$ cat src/rtl/wb_master_arbiter.sv
// Round-robin Wishbone master arbiter: one classic transaction at a time onto a shared slave port,
// with a watchdog that errors out unacknowledged accesses so a master can never hang.
module wb_master_arbiter #(
  parameter int          NUM_MASTERS = 2,
  parameter int          TIMEOUT     = 255,
  parameter logic [31:0] ERR_DATA    = 32'h0BADC0DE,
  localparam int         GW          = (NUM_MASTERS > 1) ? $clog2(NUM_MASTERS) : 1
) (
  input  logic                      wb_clk_i,
  input  logic                      wb_rst_i,
  input  logic [NUM_MASTERS-1:0]    m_cyc_i,
  input  logic [NUM_MASTERS-1:0]    m_stb_i,
  input  logic [NUM_MASTERS-1:0]    m_we_i,
  input  logic [4*NUM_MASTERS-1:0]  m_sel_i,
  input  logic [32*NUM_MASTERS-1:0] m_adr_i,
  input  logic [32*NUM_MASTERS-1:0] m_dat_i,
  output logic [NUM_MASTERS-1:0]    m_ack_o,
  output logic [NUM_MASTERS-1:0]    m_err_o,
  output logic [31:0]               m_dat_o,
  output logic                      s_cyc_o,
  output logic                      s_stb_o,
  output logic                      s_we_o,
  output logic [3:0]                s_sel_o,
  output logic [31:0]               s_adr_o,
  output logic [31:0]               s_dat_o,
  input  logic                      s_ack_i,
  input  logic [31:0]               s_dat_i,
  output logic [GW-1:0]             grant_o,
  output logic                      busy_o,
  output logic                      timeout_o
);

  localparam int            CW       = (TIMEOUT > 1) ? $clog2(TIMEOUT) : 1;
  localparam logic [CW-1:0] CNT_LAST = CW'((TIMEOUT > 0) ? TIMEOUT - 1 : 0);

  typedef enum logic {IDLE, BUSY} state_e;

  state_e                 state_q, state_d;
  logic [GW-1:0]          grant_q, grant_d;
  logic [CW-1:0]          cnt_q, cnt_d;
  logic [GW-1:0]          pick, cand;
  logic [NUM_MASTERS-1:0] req;
  logic                   busy, cyc_g, at_limit, ack_v, to_v, found;

  assign req      = m_cyc_i & m_stb_i;
  assign busy     = (state_q == BUSY);
  assign cyc_g    = m_cyc_i[grant_q];
  assign at_limit = (TIMEOUT != 0) && (cnt_q == CNT_LAST);
  // A master that withdrew its cycle gets neither ack nor error, even if the slave answers.
  assign ack_v    = busy && cyc_g && s_ack_i;
  assign to_v     = busy && cyc_g && !s_ack_i && at_limit;

  // Search starts just after the last grant, so a steady requester cannot starve the others.
  always_comb begin
    found = 1'b0;
    pick  = grant_q;
    cand  = grant_q;
    for (int k = 0; k < NUM_MASTERS; k++) begin
      cand = (cand == GW'(NUM_MASTERS - 1)) ? '0 : cand + 1'b1;
      if (!found && req[cand]) begin
        found = 1'b1;
        pick  = cand;
      end
    end
  end

  always_comb begin
    state_d = state_q;
    grant_d = grant_q;
    cnt_d   = cnt_q;
    case (state_q)
      IDLE: begin
        if (found) begin
          state_d = BUSY;
          grant_d = pick;
          cnt_d   = '0;
        end
      end
      BUSY: begin
        if (!cyc_g || s_ack_i || at_limit) state_d = IDLE;
        else                               cnt_d   = cnt_q + 1'b1;
      end
      default: state_d = IDLE;
    endcase
  end

  always_comb begin
    m_ack_o          = '0;
    m_err_o          = '0;
    m_ack_o[grant_q] = ack_v;
    m_err_o[grant_q] = to_v;
    m_dat_o          = to_v ? ERR_DATA : (busy ? s_dat_i : '0);
    s_cyc_o          = busy;
    s_stb_o          = busy;
    s_we_o           = busy && m_we_i[grant_q];
    s_sel_o          = busy ? m_sel_i[grant_q*4 +: 4]  : '0;
    s_adr_o          = busy ? m_adr_i[grant_q*32 +: 32] : '0;
    s_dat_o          = busy ? m_dat_i[grant_q*32 +: 32] : '0;
    grant_o          = grant_q;
    busy_o           = busy;
    timeout_o        = to_v;
  end

  always_ff @(posedge wb_clk_i) begin
    if (wb_rst_i) begin
      state_q <= IDLE;
      grant_q <= GW'(NUM_MASTERS - 1);
      cnt_q   <= '0;
    end else begin
      state_q <= state_d;
      grant_q <= grant_d;
      cnt_q   <= cnt_d;
    end
  end

endmodule

$ cat config.mk
export PLATFORM = asap7
export DESIGN_NAME = wb_master_arbiter
export DESIGN_NICKNAME = d
export VERILOG_FILES = /design/src/rtl/wb_master_arbiter.sv
export SDC_FILE = /design/constraint.sdc
export NUM_CORES = 1
export LEC_CHECK = 0
export BUFFER_PORTS_ARGS = -buffer_cell BUFx2_ASAP7_75t_R
export CORE_ASPECT_RATIO = 1.4
export CORE_MARGIN = 0.75
export CORE_UTILIZATION = 38
export CORNER = BC
export CTS_CLUSTER_SIZE = 40
export DETAILED_ROUTE_END_ITERATION = 7
export PLACE_DENSITY = 0.86
export SLEW_MARGIN = 20
export SYNTH_ARGS = -nofsm -noshare
export SYNTH_HDL_FRONTEND = slang
export SYNTH_SLANG_ARGS = --single-unit
$ cat constraint.sdc
# times in ps, capacitances in fF
create_clock -name wb_clk_i -period 230 [get_ports wb_clk_i]
set_input_delay 23 -clock wb_clk_i [delete_from_list [all_inputs] [get_ports wb_clk_i]]
set_output_delay 23 -clock wb_clk_i [all_outputs]
set_load 1 [all_outputs]
==> results.json, run 1 <==
{
  "antenna_cells": 0,
  "drc_errors": 0,
  "power_frac_comb_pct": 68.2,
  "internal-power_uw": 287.8,
  "grt_usage_pct": 12.41,
  "critPathCaptureType": "primary output",
  "start_util_pct": 38.48,
  "wl_um": 1314,
  "dr.pass1.iters": 3,
  "start_kind": "flip-flop",
  "dr_wl_m4_um": 190,
  "async_flop_share_pct": 0,
  "reg2reg_depth": 5,
  "crit_buf_inv": 2,
  "status": "complete, but fails checks",
  "synth_comb_area_leader": "simple AND/OR/NAND/NOR gates",
  "p_switching_uw": 136.1,
  "grt_pass1_vias": 4090,
  "slew_headroom_pct": 68.70,
  "fin_crit_ps": 258.8,
  "layout.cells.non_filler": 706,
  "cts_buffers": 3,
  "io_buffer_count": 286,
  "hold_depth": 2,
  "ant_nets": 0,
  "path_clk_slew_ps": 12,
  "grt_max_degree": 69,
  "cap_violations": 0,
  "drt-m2-wl_um": 411,
  "netlist.area_leader.share_pct": 37.52,
  "crit_cells": 7,
  "dieWidth_um": 9.472,
  "htree_levels": 1,
  "rsz0062_at_grt": "yes",
  "cp_max_fo": 8,
  "fill_cells": 463,
  "slowest_stage": "DFFHQNx1",
  "hold_violations": 0,
  "cts_tree": "built",
  "grt-ovfl-total": 0,
  "crit_family": "simple AND/OR/NAND/NOR gates",
  "hold_class": "input port to flip-flop",
  "finalWeightedCongestion": 0.6212,
  "clockBufferDepth": 2,
  "wl_per_cell_um": 1.861,
  "hold_slack_ps": 3.267,
  "skew_ps": 1.011,
  "dp.cells": 694,
  "yosys-top-cells-area": "AND2x2 38%, AO21x1 21%, DFFHQNx1 8.6%",
  "clock-root-buffer": "BUFx4",
  "synth_area_leader_cell": "AND2x2",
  "wl_m3_um": 605,
  "grt_pass1_wl_um": 1955,
  "finalSetupTns_ps": -981.5,
  "syn_to_final_growth_pct": 72.75,
  "ys_seq_elements": 10,
  "place_area_um2": 55.39,
  "violations": "negative setup slack",
  "core_area_um2": 87.87,
  "synth_commonest_cells": "145 x AND2x2, 81 x AO21x1, 30 x BUFx2, 12 x AND2x4, 10 x DFFHQNx1",
  "drt-initial-drc-count": 85,
  "synth_area_um2": 33.81,
  "leakage_nw": 44.42,
  "design_area_um2": 58.41,
  "drive_gt1_share_pct": 78.21,
  "final_util_pct": 66.47,
  "synth-compound-area-share_pct": 28.33,
  "clock_latency_ps": 36,
  "synth_fa_ha_area_share_pct": 0,
  "max_freq_mhz": 3864,
  "setup_viol": 59,
  "ys_seq_area_share_pct": 8.624,
  "avgSynthCellArea_um2": 0.09744,
  "slowest_delay_ps": 40,
  "fin_ws_ps": -28.80,
  "fin_crit_sh_pct": 112.5,
  "pin_count": 287,
  "synthCells": 347,
  "worst_pin_slew_ps": 100.2,
  "die_area_um2": 119.9,
  "ys_types": 31,
  "critPathArrivalTime_ps": 236,
  "cp_cell_sequence": "OR4x1 -> OR5x1 -> AOI211x1 -> BUFx6f -> NOR2x2 -> AND2x2 -> BUFx3",
  "cp.required_ps": 207,
  "p_sw_share_pct": 32.11,
  "drv_slew": 0,
  "yosys.cell_count.top_type": "AND2x2",
  "peakVddDrop_mv": 2.861,
  "synthXorXnorAreaFrac_pct": 0.4743,
  "synth_nets": 524,
  "clkPwrFrac_pct": 15.5,
  "fp.dieH_um": 12.66,
  "ys_warn_count": 1,
  "synth_simple_gate_area_share_pct": 53.08,
  "fin_nets": 802,
  "seq_power_share_pct": 16.3,
  "criticalPathCategory": "flip-flop to primary output",
  "viasPerCell": 5.972,
  "clock-sinks": 10,
  "rows": 41,
  "power_density_nw_per_um2": 7260,
  "synth_ff_type": "DFFHQNx1",
  "dp_hpwl_um": 1087,
  "num_vias": 4216
}
-- layer usage --
metal | vias up | share of wire (%) | GRT usage (%)
M7 | - | 0 | 0
M5 | 0 | 8.1 | 5.473
M6 | 0 | 0 | 0
M3 | 398 | 46 | 25.84
M2 | 1974 | 31 | 23.92
M4 | 153 | 14 | 5.258
M1 | 1691 | - | -
-- power groups by stage --
| stage | Sequential, mW | Combinational (mW) | Clock [mW] |
|---|---|---|---|
| 2_1_floorplan | 0.0699 | 0.166 | 0 |
| 3_3_place_gp | 0.0706 | 0.275 | 0 |
| 3_5_place_dp | 0.0706 | 0.278 | 0 |
| 4_1_cts | 0.0686 | 0.286 | 0.0660 |
| 5_1_grt | 0.0691 | 0.301 | 0.0682 |
| 6_report | 0.0691 | 0.289 | 0.0658 |
-- metrics by stage --
step / worst slack (ps) / power, mW
2_1_floorplan: 13.89 / 0.2361
3_3_place_gp: 7.308 / 0.3454
3_5_place_dp: 2.195 / 0.3491
4_1_cts: -24.26 / 0.4203
5_1_grt: -35.63 / 0.4381
6_report: -28.80 / 0.4240
-- worst paths after layout --
check	from	to	slack, ps
max	cnt_q[6]	m_dat_o[31]	-29
min	wb_rst_i	busy_o	3
max reg2reg	cnt_q[6]	cnt_q[7]	41
min reg2reg	cnt_q[2]	cnt_q[2]	54
-- kinds of logic (layout without fill, tap and decap cells) --
kind of cell           after synthesis  count (layout)
buffers and inverters               41             317
AND/OR/NAND/NOR                    194             195
AO/OA/AOI/OAI                      101             101
XOR/XNOR                             1               1
flip-flops                          10              10
-- flip-flops by register name, summed over array words and instances (netlist names) --
register	flops
grant_o	1
cnt_q	8
busy_o	1
-- cell usage in the layout (no fill, tap or decap), drive strengths merged, types with 4 or more instances in the layout --
master,instances
OR2,5
AO21,88
NOR2,10
DFFHQN,10
AND2,157
AND3,5
INV,8
OR3,4
BUF,309
NAND2,5
AOI21,5
AND4,6
-- worst register-to-register path, stage delays in order, from the launching register on --
cell and delay, ps:
DFFHQNx1 40, OR4x1 30, OR5x1 40, AND3x2 26, AOI21x1 23, AO32x1 22
-- layout make-up --
| type | count | area (um^2) | share of cell area (%) |
|---|---|---|---|
| inverter | 8 | 0.4082 | 0.6990 |
| multi-input combinational | 297 | 27.83 | 47.65 |
| sequential | 10 | 2.931 | 5.017 |
| clock buffer | 4 | 0.4228 | 0.7239 |
| timing repair buffer | 305 | 24.42 | 41.81 |
| tap | 82 | 2.391 | 4.094 |
-- timing repair --
item / CTS / global route
cloned: 1 / 2
gates resized for setup: 28 / 41
hold buffers: 0 / 0
setup endpoints to repair: 35 / 98
setup buffers: 3 / 2
pin swaps: 8 / 10
Note: power is estimated with default switching activity, not from simulation.
==> inputs of run 2 (changes only) <==
- CELL_PAD_IN_SITES_DETAIL_PLACEMENT: not set -> 0
- CELL_PAD_IN_SITES_GLOBAL_PLACEMENT: not set -> 1
- CORE_UTILIZATION: 38 -> 24
- CTS_CLUSTER_DIAMETER: not set -> 8
- PLACE_DENSITY: 0.86 -> 0.85
==> run 2 against run 1 <==
  * Global-route usage is 3.8 points lower
  * Critical path type unchanged
  * Register-to-register slack worse by 2 ps
  * Via count down 0.21%
  * Combinational power about the same
  * Fmax grew 5.1%
  * Core utilization is 24 points lower
  * The flow still finishes with violations (negative setup slack)
  * Sequential power up 1%
==> results.json, run 2 (synthesis results as in run 1) <==
{
  "hold_class": "input port to flip-flop",
  "fill_cells": 783,
  "syn_to_final_growth_pct": 71.97,
  "skew_ps": 0.9539,
  "crit_cells": 6,
  "clockBufferDepth": 2,
  "die_area_um2": 179.2,
  "peakVddDrop_mv": 2.219,
  "start_util_pct": 24.58,
  "critPathArrivalTime_ps": 223,
  "critPathCapture": "m_dat_o[27]",
  "setup_viol": 35,
  "fin_crit_sh_pct": 107.1,
  "slowest_delay_ps": 37,
  "largest_reg_flops": 8,
  "hold_slack_ps": 3.761,
  "fin_nets": 800,
  "rows": 51,
  "p_switching_uw": 133.8,
  "dp_hpwl_um": 1148,
  "fp.dieH_um": 15.54,
  "viasPerCell": 5.819,
  "num_vias": 4207,
  "drv_slew": 0,
  "critPathCaptureType": "primary output",
  "design_area_um2": 58.15,
  "timing.rr.start": "cnt_q[4]",
  "power_density_nw_per_um2": 7103,
  "hold_start": "wb_rst_i",
  "finalSetupTns_ps": -481.5,
  "clock-root-buffer": "BUFx4",
  "grt_usage_pct": 8.572,
  "path_clk_slew_ps": 10,
  "slew_headroom_pct": 71.25,
  "drive_gt1_share_pct": 78.10,
  "grt-ovfl-total": 0,
  "hold_violations": 0,
  "grt_pass1_wl_um": 2037,
  "criticalPathCategory": "flip-flop to primary output",
  "pin_count": 287,
  "crit_buf_inv": 2,
  "power_frac_comb_pct": 70.5,
  "io_buffer_count": 286,
  "fin_crit_ps": 246.2,
  "fin_ws_ps": -16.24,
  "clkPwrFrac_pct": 12.6,
  "cp.required_ps": 207,
  "grt_max_degree": 46,
  "clock_latency_ps": 35,
  "leakage_nw": 42.73,
  "cts_tree": "built",
  "largest-register": "cnt_q",
  "dieWidth_um": 11.53,
  "max_freq_mhz": 4061,
  "mostFrequentLayoutCells": "275 x BUFx2, 141 x AND2x2, 81 x AO21x1",
  "worst_pin_slew_ps": 92.00,
  "finalWeightedCongestion": 0.5916,
  "r2r_slack_ps": 39,
  "area.sequential_um2": 2.931,
  "core_area_um2": 137.6,
  "status": "complete, but fails checks",
  "grt_pass1_vias": 4293,
  "wl_per_cell_um": 1.873,
  "multi_input_area_um2": 27.92,
  "wl_um": 1354,
  "crit_family": "simple AND/OR/NAND/NOR gates",
  "r2r-end": "cnt_q[7]",
  "cp_cell_sequence": "OR4x1 -> OR5x1 -> AOI211x1 -> BUFx5 -> AO21x2 -> BUFx2",
  "ant_nets": 0,
  "p_sw_share_pct": 32.39,
  "cts_buffers": 3,
  "finalPower_uw": 413.0,
  "final_util_pct": 42.27,
  "cp_max_fo": 19,
  "antenna_cells": 0,
  "htree_levels": 1,
  "slowest_stage": "DFFHQNx1",
  "internal-power_uw": 279.2,
  "seq_power_share_pct": 16.9,
  "layout_commonest_cell": "BUFx2",
  "clock-sinks": 10,
  "crit_start": "cnt_q[4]",
  "start_kind": "flip-flop",
  "cap_violations": 0,
  "dr.pass1.iters": 4,
  "violations": "negative setup slack",
  "place_area_um2": 56.29,
  "rsz0062_at_grt": "yes",
  "reg2reg_depth": 6,
  "drt-initial-drc-count": 54,
  "drc_errors": 0
}
-- run 2: cell count changes in the layout (fill, tap and decap cells not counted) --
| cell | previous run | this run |
|---|---|---|
| AND2x2 | 145 | 141 |
| AND2x4 | 12 | 16 |
| BUFx12f | 2 | 0 |
| BUFx2 | 251 | 275 |
| BUFx3 | 34 | 10 |
| BUFx5 | 0 | 1 |
| BUFx6f | 18 | 17 |
| INVx2 | 1 | 2 |
| INVx4 | 1 | 0 |
| NOR2x2 | 2 | 1 |
-- run 2: layer usage --
metal / global-route usage (%) / vias up / wire length, um
M1: - / 1685 / -
M3: 16.10 / 347 / 577
M5: 5.450 / 0 / 159
M7: 0 / - / 0
M6: 0 / 0 / 0
M2: 17.02 / 1995 / 469
M4: 3.607 / 180 / 148
-- run 2: worst min path at each step --
stage | endpoint | slack (ps) | cells after the start
6_report | busy_o | 4 | 2
5_1_grt | busy_o | 4 | 2
4_1_cts | busy_o | 4 | 2
3_5_place_dp | busy_o | 42 | 2
3_3_place_gp | busy_o | 41 | 2
2_1_floorplan | grant_o | 36 | 3
-- run 2: power groups by stage --
stage	Combinational [mW]	Clock, mW	Sequential (mW)
finish	0.291	0.0519	0.0698
global route	0.305	0.0539	0.0700
CTS	0.289	0.0518	0.0697
detailed placement	0.282	0	0.0715
global placement	0.279	0	0.0715
floorplan	0.166	0	0.0699
-- run 2: final cells by class --
type	instances	share of cell area [%]
multi-input cells	296	48.02
clock buffers	3	0.5266
repair buffers	304	40.65
well taps	102	5.115
inverters	8	0.6520
flip-flops and latches	10	5.040
-- run 2: per-stage QoR --
step                setup WS, ps  instances
floorplan                  13.89        347
global route              -23.24        723
global placement           8.448        717
finish                    -16.24        723
detailed placement         3.939        717
CTS                       -16.00        722
-- run 2: what timing repair did --
item                       CTS  global route
setup endpoints to repair   36            74
gates cloned                 0             1
setup buffers                2             0
hold buffers                 0             0
gates resized for setup     24            14
pin swaps                    2             5
==> inputs of run 3 (changes only) <==
- CORE_UTILIZATION: 24 -> 22
- PLACE_DENSITY: 0.85 -> 0.82
- clock period: 230 -> 209 ps (I/O delays scaled with it)
==> run 3 against run 2 <==
  * The flow still finishes with violations (negative setup slack)
  * Critical path depth grew 1
  * Via count is 1.1% higher
  * Clock power up 40%
  * Cell count grew 3.2%
  * Hold slack got worse by 2.0 ps
  * Core utilization is 2.6 points higher
  * Global-route usage decreased by 0.22 points
  * Die area increased by 8.0%
  * Clock skew increased by 0.47 ps
  * Register-to-register slack worse by 17 ps
  * Setup slack lost 18 ps
  * Critical endpoint is now m_dat_o[26]
  * Largest cell class unchanged
==> results.json, run 3 (synthesis results as in run 1) <==
{
  "rows": 54,
  "fin_nets": 816,
  "grt_pass1_vias": 4489,
  "fin_crit_ps": 243.1,
  "max_freq_mhz": 4113,
  "clock_latency_ps": 36,
  "core_area_um2": 152.0,
  "criticalPathCategory": "flip-flop to primary output",
  "rsz0062_at_grt": "yes",
  "die_area_um2": 193.6,
  "wl_um": 1421,
  "clkPwrFrac_pct": 13.0,
  "path_clk_slew_ps": 12,
  "start_kind": "flip-flop",
  "critPathArrivalTime_ps": 222,
  "ant_nets": 0,
  "timing.rr.start": "cnt_q[4]",
  "largest_reg_flops": 8,
  "hold_start": "wb_rst_i",
  "grt_max_degree": 62,
  "multi_input_area_um2": 31.89,
  "antenna_cells": 0,
  "holdPathEnd": "busy_o",
  "viasPerCell": 5.700,
  "area.sequential_um2": 2.931,
  "leakage_nw": 57.32,
  "dieWidth_um": 11.98,
  "pin_count": 287,
  "slew_headroom_pct": 78.57,
  "reg2reg_depth": 6,
  "layout_commonest_cell": "BUFx2",
  "fin_ws_ps": -34.15,
  "cts_buffers": 3,
  "skew_ps": 1.425,
  "postCtsHoldBufs": 0,
  "dr.pass1.iters": 2,
  "cp_max_fo": 8,
  "worst_pin_slew_ps": 68.57,
  "critPathCaptureType": "primary output",
  "hold_class": "input port to flip-flop",
  "syn_to_final_growth_pct": 101.8,
  "clock-root-buffer": "BUFx4",
  "p_sw_share_pct": 31.52,
  "finalSetupTns_ps": -1814,
  "violations": "negative setup slack",
  "largest-register": "cnt_q",
  "internal-power_uw": 382.1,
  "power_density_nw_per_um2": 8179,
  "htree_levels": 1,
  "power_frac_comb_pct": 73.4,
  "cap_violations": 0,
  "finalPower_uw": 558.0,
  "grt_pass1_wl_um": 2159,
  "fill_cells": 749,
  "wl_per_cell_um": 1.905,
  "io_buffer_count": 286,
  "num_vias": 4252,
  "dp_hpwl_um": 1060,
  "finalWeightedCongestion": 0.5432,
  "preCtsSetupSlack_ps": -3.016,
  "drc_errors": 0,
  "drive_gt1_share_pct": 78.68,
  "hold_violations": 0,
  "fin_crit_sh_pct": 116.3,
  "grt_usage_pct": 8.354,
  "grt-ovfl-total": 0,
  "r2r_slack_ps": 23,
  "drv_slew": 0,
  "peakVddDrop_mv": 2.937,
  "start_util_pct": 22.25,
  "setup_viol": 104,
  "fp.dieH_um": 16.17,
  "seq_power_share_pct": 13.6,
  "p_switching_uw": 175.9,
  "cts_tree": "built",
  "status": "complete, but fails checks",
  "hold_depth": 2,
  "r2r-end": "cnt_q[7]",
  "mostFrequentLayoutCells": "186 x BUFx2, 96 x BUFx3, 84 x AND2x4",
  "cp.required_ps": 188,
  "drt-initial-drc-count": 35,
  "clock-sinks": 10,
  "clockBufferDepth": 2
}
## run 3: worst max path at each step
stage                   from     endpoint  slack, ps  depth (start not counted)
floorplan           cnt_q[3]  m_dat_o[11]        0.6                          6
global placement    cnt_q[4]  m_dat_o[31]          2                          6
detailed placement  cnt_q[4]  m_dat_o[29]         -3                          6
CTS                 cnt_q[4]  m_dat_o[24]        -34                          6
global route        cnt_q[5]  m_dat_o[29]        -39                          7
finish              cnt_q[4]  m_dat_o[26]        -34                          7
## run 3: final cells by class
| cell class | instances | area share, % |
|---|---|---|
| flip-flops and latches | 10 | 4.296 |
| clock buffers | 4 | 0.6198 |
| well taps | 108 | 4.616 |
| repair buffers | 320 | 43.13 |
| multi-input cells | 296 | 46.74 |
| inverters | 8 | 0.5984 |
## run 3: per-stage QoR
step	cell area [um^2]	hold slack [ps]	instances	utilization, %
6_report	68.22	1.719	746	44.90
3_3_place_gp	56.41	39.85	723	37.12
5_1_grt	68.22	1.663	746	44.90
2_1_floorplan	33.81	33.99	347	-
4_1_cts	67.23	1.399	748	44.24
3_5_place_dp	56.41	39.85	723	37.12
## run 3: routing by layer
metal	wire length (um)	up-vias	share of wire, %	GRT usage (%)
M1	-	1718	-	-
M2	459	2027	32	15.75
M3	681	362	48	17.93
M4	160	145	11	3.189
M5	119	0	8.4	3.633
M6	0	0	0	0
M7	0	-	0	0
## run 3: critical path, cell delays in order, from the launching register on
cell	delay, ps
DFFHQNx1	38
OR4x1	30
OR5x1	31
AOI211x1	24
NOR2x2	14
BUFx6f	18
AND2x4	17
BUFx6f	11
## run 3: power by group through the flow
stage	sequential, mW	combinational [mW]	clock [mW]
final	0.0758	0.410	0.0726
after global routing	0.0759	0.426	0.0752
after CTS	0.0757	0.405	0.0728
after detailed placement	0.0777	0.308	0
after global placement	0.0777	0.306	0
after floorplan	0.0769	0.183	0
## run 3: timing repair
action                                  in CTS  in global routing
cloned                                      12                  1
endpoints found under the setup margin     105                106
pin swaps                                   65                 16
resized for setup                          210                 47
setup buffers                                9                  3
